**config.mk**
```make
export PLATFORM = ihp-sg13g2
export DESIGN_NAME = mem_port_arbiter
export DESIGN_NICKNAME = d
export VERILOG_FILES = /design/src/rtl/mem_port_arbiter_pkg.sv /design/src/rtl/mem_port_arbiter_lat_counter.sv /design/src/rtl/mem_port_arbiter.sv
export SDC_FILE = /design/constraint.sdc
export NUM_CORES = 1
export LEC_CHECK = 0
export ABC_AREA = 0
export BUFFER_PORTS_ARGS = -buffer_cell sg13g2_buf_4
export CORE_AREA = 20 20 83 86
export CTS_CLUSTER_SIZE = 6
export DETAILED_ROUTE_END_ITERATION = 12
export DIE_AREA = 0 0 103 106
export GPL_ROUTABILITY_DRIVEN = 0
export SLEW_MARGIN = 25
export SYNTH_ARGS = -nofsm -noshare
export SYNTH_HDL_FRONTEND = slang
export SYNTH_SLANG_ARGS = --single-unit
```
**constraint.sdc**
```tcl
create_clock -name clk -period 2.2 [get_ports clk]
set_input_delay 0.11 -clock clk [delete_from_list [all_inputs] [get_ports clk]]
set_output_delay 0.11 -clock clk [all_outputs]
set_load 0.1 [all_outputs]
```
**src/rtl/mem_port_arbiter_pkg.sv**
```systemverilog
// Shared definitions for the unified memory port arbiter: FSM states and the
// owner encoding, which doubles as the 2:1 address mux select.
package mem_port_arbiter_pkg;

  typedef enum logic [1:0] {
    IDLE   = 2'd0,
    ACCESS = 2'd1,
    WAIT   = 2'd2
  } state_e;

  localparam logic OWN_IF = 1'b0;
  localparam logic OWN_DM = 1'b1;

endpackage

```
**src/rtl/mem_port_arbiter_lat_counter.sv**
```systemverilog
// Loadable down-counter with a zero flag; saturates at zero when asked to
// decrement past it, so it is safe to reuse for other multi-cycle units.
module lat_counter #(
  parameter int W = 4
) (
  input  logic         clk,
  input  logic         rst,
  input  logic         load,
  input  logic [W-1:0] load_val,
  input  logic         dec,
  output logic         zero
);

  logic [W-1:0] cnt_q;
  logic [W-1:0] cnt_d;

  always_comb begin
    cnt_d = cnt_q;
    if (load) begin
      cnt_d = load_val;
    end else if (dec && (cnt_q != '0)) begin
      cnt_d = cnt_q - 1'b1;
    end
  end

  always_ff @(posedge clk) begin
    if (rst) begin
      cnt_q <= '0;
    end else begin
      cnt_q <= cnt_d;
    end
  end

  assign zero = (cnt_q == '0);

endmodule

```
**src/rtl/mem_port_arbiter.sv**
```systemverilog
// Round-robin arbiter sharing one fixed-latency memory port between fetch
// and data access; every access runs IDLE -> ACCESS -> WAIT -> IDLE.
module mem_port_arbiter
  import mem_port_arbiter_pkg::*;
#(
  parameter int MEM_LAT = 2,
  parameter int CNT_W   = 4
) (
  input  logic clk,
  input  logic rst,
  input  logic if_req,
  input  logic dm_req,
  input  logic dm_we,
  output logic addr_sel,
  output logic mem_en,
  output logic mem_we,
  output logic if_gnt,
  output logic dm_gnt,
  output logic if_done,
  output logic dm_done,
  output logic busy
);

  localparam logic [CNT_W-1:0] LAT_LOAD = CNT_W'(MEM_LAT - 1);

  // Handshake: a requester holds req high until its done pulse; grant and
  // done are single-cycle pulses and req is only looked at while IDLE.
  state_e state_q, state_d;
  logic   owner_q, owner_d;
  logic   last_owner_q, last_owner_d;
  logic   we_q, we_d;
  logic   winner;
  logic   cnt_load;
  logic   cnt_dec;
  logic   cnt_zero;

  always_comb begin
    state_d      = state_q;
    owner_d      = owner_q;
    last_owner_d = last_owner_q;
    we_d         = we_q;
    winner       = OWN_IF;
    cnt_load     = 1'b0;
    cnt_dec      = 1'b0;
    unique case (state_q)
      IDLE: begin
        // With both requesting, the side that did not go last wins.
        if (if_req && dm_req) begin
          winner = ~last_owner_q;
        end else if (dm_req) begin
          winner = OWN_DM;
        end else begin
          winner = OWN_IF;
        end
        if (if_req || dm_req) begin
          state_d      = ACCESS;
          owner_d      = winner;
          last_owner_d = winner;
          we_d         = (winner == OWN_DM) && dm_we;
        end
      end
      ACCESS: begin
        cnt_load = 1'b1;
        state_d  = WAIT;
      end
      WAIT: begin
        if (cnt_zero) begin
          state_d = IDLE;
        end else begin
          cnt_dec = 1'b1;
        end
      end
      default: state_d = IDLE;
    endcase
  end

  always_ff @(posedge clk) begin
    if (rst) begin
      state_q      <= IDLE;
      owner_q      <= OWN_IF;
      last_owner_q <= OWN_DM;
      we_q         <= 1'b0;
    end else begin
      state_q      <= state_d;
      owner_q      <= owner_d;
      last_owner_q <= last_owner_d;
      we_q         <= we_d;
    end
  end

  lat_counter #(
    .W(CNT_W)
  ) u_lat_counter (
    .clk      (clk),
    .rst      (rst),
    .load     (cnt_load),
    .load_val (LAT_LOAD),
    .dec      (cnt_dec),
    .zero     (cnt_zero)
  );

  // Outputs are pure decodes of registered state, so they are glitch-free
  // and drop to zero in the cycle after a reset edge.
  assign addr_sel = owner_q;
  assign mem_en   = (state_q == ACCESS);
  assign mem_we   = (state_q == ACCESS) && we_q;
  assign if_gnt   = (state_q == ACCESS) && (owner_q == OWN_IF);
  assign dm_gnt   = (state_q == ACCESS) && (owner_q == OWN_DM);
  assign if_done  = (state_q == WAIT) && cnt_zero && (owner_q == OWN_IF);
  assign dm_done  = (state_q == WAIT) && cnt_zero && (owner_q == OWN_DM);
  assign busy     = (state_q != IDLE);

endmodule

```
Word level (Yosys, flattened, before mapping):

Index checks and enable logic that the tools add are counted.

* multiplexer cells: 11
* equal/unequal tests: 4
* bitwise gates (word level): 2
* reduce and logical (&&, ||, !) cells: 18
* $add $sub $neg: 1

Operators by type and width (count)
* 1-bit logical AND: 9
* 1-bit 2-to-1 mux: 8
* 2-bit case mux with 3 select lines: 1
* 4-bit zero test: 1
* 2-bit 2-to-1 mux: 2
* 2-bit inequality test (second input constant): 2
* 2-bit AND reduction: 2
* 2-bit nonzero test: 2
* 4-bit nonzero test: 1
* 4-bit by 1-bit subtractor with 4-bit output (second input constant): 1
* 2-bit by 1-bit == test with 1-bit output (second input constant): 1
* 2-bit == test (second input constant): 1
* 2-bit zero test: 1
* 1-bit inverter: 2
* 2-bit OR reduction: 1
* 1-bit logical OR: 1

* logic and storage cells: 42
* bits of input ports: 5
* flip-flop bits (word level): 9
* output and inout port bits: 8

Depth between registers and ports, before layout:

Gate-level depths: netlist (run 1).

* depth in word-level cells: 6
* mapped depth: 4

Hierarchy:

From an unflattened synthesis (run 1), not the netlist that was laid out.

* cell total of the unflattened synthesis: 62
* area, all modules: 938.0 um^2

By module, submodules not included
* mem_port_arbiter: times used 1, cells an instance 33, area each 491.7 um^2, seq. area each 244.9 um^2
* lat_counter: times used 1, cells an instance 29, area each 446.3 um^2, seq. area each 196.0 um^2

Least setup slack after synthesis (run 1):

No wires, ideal clock.

* kind: reg2out
* start point: register owner_q, in the netlist addr_sel
* end point: output dm_done
* cell stages (with the launch flop): 3
* data required time: 2090 ps
* buffers on the path: 0
* arrival time: 1874 ps
* path slack: 216 ps
* cell sequence: dfrbpq_1 > inv_1 > nor4_1

* longest elaborated chain between the ends: 1

Ends and longest elaborated chain
* start, declared: RTL line mem_port_arbiter.sv:29 `logic owner_q, owner_d;`
* start signal, assigned: RTL line mem_port_arbiter.sv:85 `owner_q <= owner_d;`
* 1-bit logical AND: RTL line mem_port_arbiter.sv:110 `assign dm_done = (state_q == WAIT) && cnt_zero && (owner_q == OWN_DM);`
* end, declared: RTL line mem_port_arbiter.sv:20 `output logic dm_done,`

Every way passes these cells.

Worst setup path after layout (run 1):

* start point: register state_q[0]
* end point: output dm_done

* longest elaborated chain between the ends: 3

Ends and longest elaborated chain
* start, declared: RTL line mem_port_arbiter.sv:28 `state_e state_q, state_d;`
* start signal, assigned: RTL line mem_port_arbiter.sv:84 `state_q <= state_d;`
* 2-bit == test: RTL line mem_port_arbiter.sv:110
* 1-bit logical AND (2 in series): RTL line mem_port_arbiter.sv:110

Every way passes these cells.

==> reports/results.txt, run 1 <==
Die footprint: 10900 um^2
First-pass GRT wire length: 2770 um
GR Util Metal2: 6.11%
Post-DRT Antenna Nets: 0
Synthesized cell area: 875 um^2
Total track usage: 2.42%
Placed insts: 75
Clock Skew: 0.00527 ns
TritonCTS clock tree: built
Die X-Extent: 103 um
Most common cell after layout, fill and taps aside: buf_4
PortBufs: 12
Clock slew at reported path FFs: 0.06 ns
Max-slew violations: 0
Initial antenna violation count: 0
Final Power: 380 uW
RSZ-0062 raised after global routing: false
DP Area: 1100 um^2
Library cells used by synthesis: 22
Vias in the first global route: 456
Non-Filler Instances: 79
Worst-margin pin slew: 0.176 ns
Post-CTS Resized: 0
VDD IR max: 782 uV
Post-Route WL: 1650 um
CP Data Required Time: 2.09 ns
CTS buffer count: 3
Outcome: completed
CP endpoint kind: primary output
Worst Setup Start Kind: flop
Rows: 16
Final period utilization: 50.0%
Highest Clock Rate: 0.909 GHz
Leakage power: 168 nW
Commonest non-fill, non-tap cells in the layout: 12 x buf_4, 9 x dfrbpq_1, 9 x tiehi
Vias: 448
Routed Metal4 length: 59 um
Critical path class: reg -> out
Min Tclk post-route: 1.10 ns
Max Cap Viol: 0
Final Hold Fails: 0
Detailed router's first-iteration violation count: 44
Residual DRC: 0
Wire length per cell: 20.9 um
Core Footprint: 3770 um^2
Worst path arrival time: 0.99 ns
Final instance area: 1130 um^2
Mean Syn Cell Area: 15.9 um^2
Nets: 85
Dpl hpwl: 1320 um
Initial core utilization: 23.2%
Die Y: 106 um
Worst R2R Setup Slack: 1.31 ns
Largest net degree at the start of global routing: 9
Hold slack: 0.128 ns
Worst min path class: in -> reg
Area delta synth->final: 29.5%
Yosys warnings: 1
Diodes inserted: 0
Multi-input logic area: 385 um^2
Setup WS pre-CTS: 1.28 ns
CTS root buffer: buf_2
Setup violators final: 0
Sequential Area: 441 um^2
Setup slack after layout: 1.10 ns
Crit-path max FO: 7
Clock Latency Late Sink: 0.16 ns
Seq/Total Area, Yosys: 50.4%
Vias/cell: 5.67
Busiest grt layer: Metal2
Routing usage on Metal3: 3.88%
N_taps: 0
Num Clock Sinks: 9
Max-fanout violation count: 0
FILL cells: 270
Proportion of layout cells with a drive suffix above 1: 21.5%
Gr ovfl total: 0
Drt pass-1 iters: 4
Wl on Metal2: 765 um
Metal4 GRT Util: 0%
Pwr Density: 336 nW/um^2
Setup TNS: 0 ns
CTS max path bufs: 2
Ports: 13
CTS H-tree lvls: 1
Final Util: 30.0%
Register bit count reported by yosys: 9
CTS Hold Bufs: 0
Metal3 WL: 829 um
Post-CTS setup repair buffer count: 0
Slew margin rel.: 93.0%
Mapped Cells: 55
kinds of logic (layout without fill, tap and decap cells):
group	after synthesis	count (layout)	share of synthesized area, %
AND/OR/NAND/NOR	26	26	29.7
AO/OA/AOI/OAI	13	13	14.3
flip-flops	9	9	50.4
other	1	9	0.830
buffers and inverters	6	22	4.77
cell type report:
class | instances | area share [%]
multi-input cells | 39 | 34.0
repair buffers | 13 | 16.0
inverters | 5 | 2.40
flip-flops and latches | 9 | 38.9
tie cells | 9 | 5.77
clock inverters | 1 | 0.481
clock buffers | 3 | 2.40
worst max-delay path, cell delays in order (launching register included):
cell and delay (ns):
dfrbpq_1 0.24, nand2b_2 0.17, nor4_1 0.19, buf_4 0.23
flip-flops by register name, indices dropped and copies added (netlist names):
name                 flops
addr_sel                 1
last_owner_q             1
u_lat_counter.cnt_q      4
we_q                     1
state_q                  2
routing by layer:
layer / vias to the layer above / share of wire [%]
Metal3: 12 / 50
Metal2: 196 / 46
Metal5: - / 0
Metal1: 240 / -
Metal4: 0 / 3.6
synth_stat cells, drive strengths merged:
cell type,count,area [um^2]
tiehi,1,7.26
or4,1,14.5
nor3,3,27.2
nand3b,2,25.4
or3,1,12.7
o21ai,5,45.4
nand2b,1,14.5
nand2,1,7.26
a22oi,1,10.8
inv,5,27.2
nor2b,2,18.1
nor4,3,32.7
and2,3,27.2
nand3,1,9.07
dfrbpq,9,441
buf,1,14.5
a221oi,1,14.5
a21oi,6,54.4
nand4,1,10.9
nor2,4,32.7
or2,3,27.2
report_power, final:
group | internal (mW) | switching [mW]
sequential | 0.230 | 0.00646
combinational | 0.0234 | 0.0539
clock | 0.0285 | 0.0371
total | 0.282 | 0.0975
worst paths after layout:
path | from | to | depth (start not counted)
worst max-delay path | state_q[0]$_SDFFE_PP0P_ | dm_done | 3
worst min register to register | u_lat_counter.cnt_q[3]$_SDFFE_PP0P_ | u_lat_counter.cnt_q[3]$_SDFFE_PP0P_ | 2
worst min-delay path | rst | last_owner_q$_SDFFE_PP1P_ | 2
worst max register to register | state_q[0]$_SDFFE_PP0P_ | u_lat_counter.cnt_q[2]$_SDFFE_PP0P_ | 3
(Power assumes the default switching activity.)
==> inputs of run 2 (changes only) <==
Clock period 2.2 ns to 0.9 ns, I/O delays scaled along.
==> run 2 against run 1 <==
Against the previous run: the flow now finishes with violations (negative setup slack); cell count up 11%; hold slack worse by 0.11 ns; core utilization up 4.3 points; die area unchanged; non-clock buffer count up 9; critical endpoint unchanged; largest power group unchanged.
==> reports/results.txt, run 2 (synthesis results as in run 1) <==
Vias: 497 (was 448)
Metal3 WL: 945 um (was 829 um)
Final period utilization: 101%
CTS H-tree lvls: 1 (unchanged)
Setup violators final: 1 (was 0)
Critical path class: reg -> out (unchanged)
Detailed router's first-iteration violation count: 30 (was 44)
Setup WS pre-CTS: 0.0708 ns (was 1.28 ns)
Final Hold Fails: 0 (unchanged)
Final instance area: 1300 um^2 (was 1130 um^2)
CP Data Required Time: 0.85 ns (was 2.09 ns)
Rows: 16 (unchanged)
Worst path arrival time: 0.87 ns (was 0.99 ns)
Post-DRT Antenna Nets: 0 (unchanged)
Worst-margin pin slew: 0.157 ns (was 0.176 ns)
Area delta synth->final: 48.1% (was 29.5%)
Max Cap Viol: 0 (unchanged)
Final Util: 34.3% (was 30.0%)
Vias/cell: 5.65 (was 5.67)
Dpl hpwl: 1400 um (was 1320 um)
Buf/Inv on CP: 1 (unchanged)
CTS root buffer: buf_2 (unchanged)
Post-Route WL: 1900 um (was 1650 um)
First-pass GRT wire length: 2910 um (was 2770 um)
N_taps: 0 (unchanged)
FILL cells: 247 (was 270)
Clock Latency Late Sink: 0.16 ns (about the same)
DP Area: 1150 um^2 (was 1100 um^2)
Proportion of layout cells with a drive suffix above 1: 37.5% (was 21.5%)
Total track usage: 2.53% (was 2.42%)
Diodes inserted: 0 (unchanged)
Num Clock Sinks: 9 (unchanged)
Crit path cell chain: nand2b_2 > nor4_2 > buf_8 (was nand2b_2 > nor4_1 > buf_4)
Core Footprint: 3770 um^2 (unchanged)
Initial antenna violation count: 0 (unchanged)
Setup TNS: -0.0133 ns (was 0 ns)
Ports: 13 (unchanged)
Pwr Density: 745 nW/um^2 (was 336 nW/um^2)
CP endpoint kind: primary output (unchanged)
Largest net degree at the start of global routing: 8 (was 9)
Commonest non-fill, non-tap cells in the layout: 9 x tiehi, 9 x buf_1, 7 x buf_4 (was 12 x buf_4, 9 x dfrbpq_1, 9 x tiehi)
TritonCTS clock tree: built (unchanged)
Slowest stage cell, crit path: dfrbpq_2 (was dfrbpq_1)
PortBufs: 12 (unchanged)
Setup slack after layout: -0.0133 ns (was 1.10 ns)
Delay-heaviest family, CP: simple AND/OR/NAND/NOR gates (unchanged)
Top reg by flops: u_lat_counter.cnt_q (unchanged)
Max-slew violations: 0 (unchanged)
Max reg flops: 4 (unchanged)
CP peak stage delay: 0.21 ns (was 0.24 ns)
Wl on Metal2: 895 um (was 765 um)
Die Y: 106 um (unchanged)
Multi-input logic area: 421 um^2 (was 385 um^2)
VDD IR max: 4910 uV (was 782 uV)
Outcome: finished with violations (was completed)
Wire length per cell: 21.6 um (was 20.9 um)
Max-fanout violation count: 0 (unchanged)
Gr ovfl total: 0 (unchanged)
Largest registers: u_lat_counter.cnt_q: 4 flops, state_q: 2 flops (unchanged)
Drt pass-1 iters: 4 (unchanged)
CTS Hold Bufs: 0 (unchanged)
Die X-Extent: 103 um (unchanged)
Sequential Area: 450 um^2 (was 441 um^2)
Die footprint: 10900 um^2 (unchanged)
Highest Clock Rate: 1.09 GHz
Routed Metal4 length: 59 um (unchanged)
Clock slew at reported path FFs: 0.06 ns (about the same)
Slew margin rel.: 93.7% (was 93.0%)
Leakage power: 163 nW (was 168 nW)
Initial core utilization: 23.2% (unchanged)
Failing checks: negative setup slack
Worst Setup Start Kind: flop (unchanged)
Clock Skew: 0.00606 ns (was 0.00527 ns)
RSZ-0062 raised after global routing: true (was false)
Nets: 94 (was 85)
CTS max path bufs: 2 (unchanged)
Residual DRC: 0 (unchanged)
Vias in the first global route: 485 (was 456)
Final Power: 966 uW (was 380 uW)
Crit-path max FO: 5 (was 7)
Min Tclk post-route: 0.913 ns
CTS buffer count: 3 (unchanged)
Worst min path class: in -> reg (unchanged)
==> run 2: changes by cell type in the layout (fill, tap and decap cells not counted), moves of 2 or more <==
cell      before  now
dfrbpq_1       9    4
buf_8          0    5
dfrbpq_2       0    5
nor4_2         0    2
nor2_1         3    1
nor4_1         3    1
inv_1          6    3
inv_2          0    3
buf_1          1    9
buf_4         12    7
nor2_2         1    3
==> run 2: worst paths after layout <==
kind,startpoint,endpoint,slack (ns),cells past startpoint
setup / recovery,state_q[0]$_SDFFE_PP0P_,dm_done,-0.01,3
hold / removal,rst,state_q[1]$_SDFFE_PP0P_,0.02,2
setup reg to reg,state_q[0]$_SDFFE_PP0P_,u_lat_counter.cnt_q[2]$_SDFFE_PP0P_,0,4
hold reg to reg,u_lat_counter.cnt_q[3]$_SDFFE_PP0P_,u_lat_counter.cnt_q[3]$_SDFFE_PP0P_,0.32,2
==> run 2: report_power, final <==
part,switching [mW],internal [mW]
sequential,0.0175,0.568
clock,0.0849,0.0695
combinational,0.146,0.0799
==> run 2: what timing repair did <==
action                     CTS  global route
gates resized for setup      5             5
setup endpoints to repair    4             8
pin swaps                    3             3
setup buffers                5             3
==> run 2: stage by stage <==
step,hold WS (ns),cells
final,0.0151,88
after global routing,0.0142,88
after CTS,0.0123,85
after detailed placement,0.188,76
after global placement,0.189,76
after floorplan,0.0977,63
==> run 2: area by class of cell <==
| type | instances | share of cell area, % |
|---|---|---|
| inverter | 5 | 2.52 |
| clock buffer | 3 | 2.10 |
| timing repair buffer | 22 | 22.7 |
| sequential | 9 | 34.7 |
| tie | 9 | 5.04 |
| multi-input combinational | 39 | 32.5 |
| clock inverter | 1 | 0.420 |
==> run 2: per-layer routing <==
layer / vias up / GRT usage, % / part of all wire [%]
Metal2: 221 / 5.93 / 47
Metal5: - / 0 / 0
Metal4: 0 / 0 / 3.1
Metal1: 259 / - / -
Metal3: 17 / 4.41 / 50
==> run 2: worst register-to-register path, delay by kind of cell, from the launching register on <==
family          cells  stage delay (ns)
compound gates      1             0.12
simple gates        2             0.33
buf+inv             1             0.10
flops               1             0.21
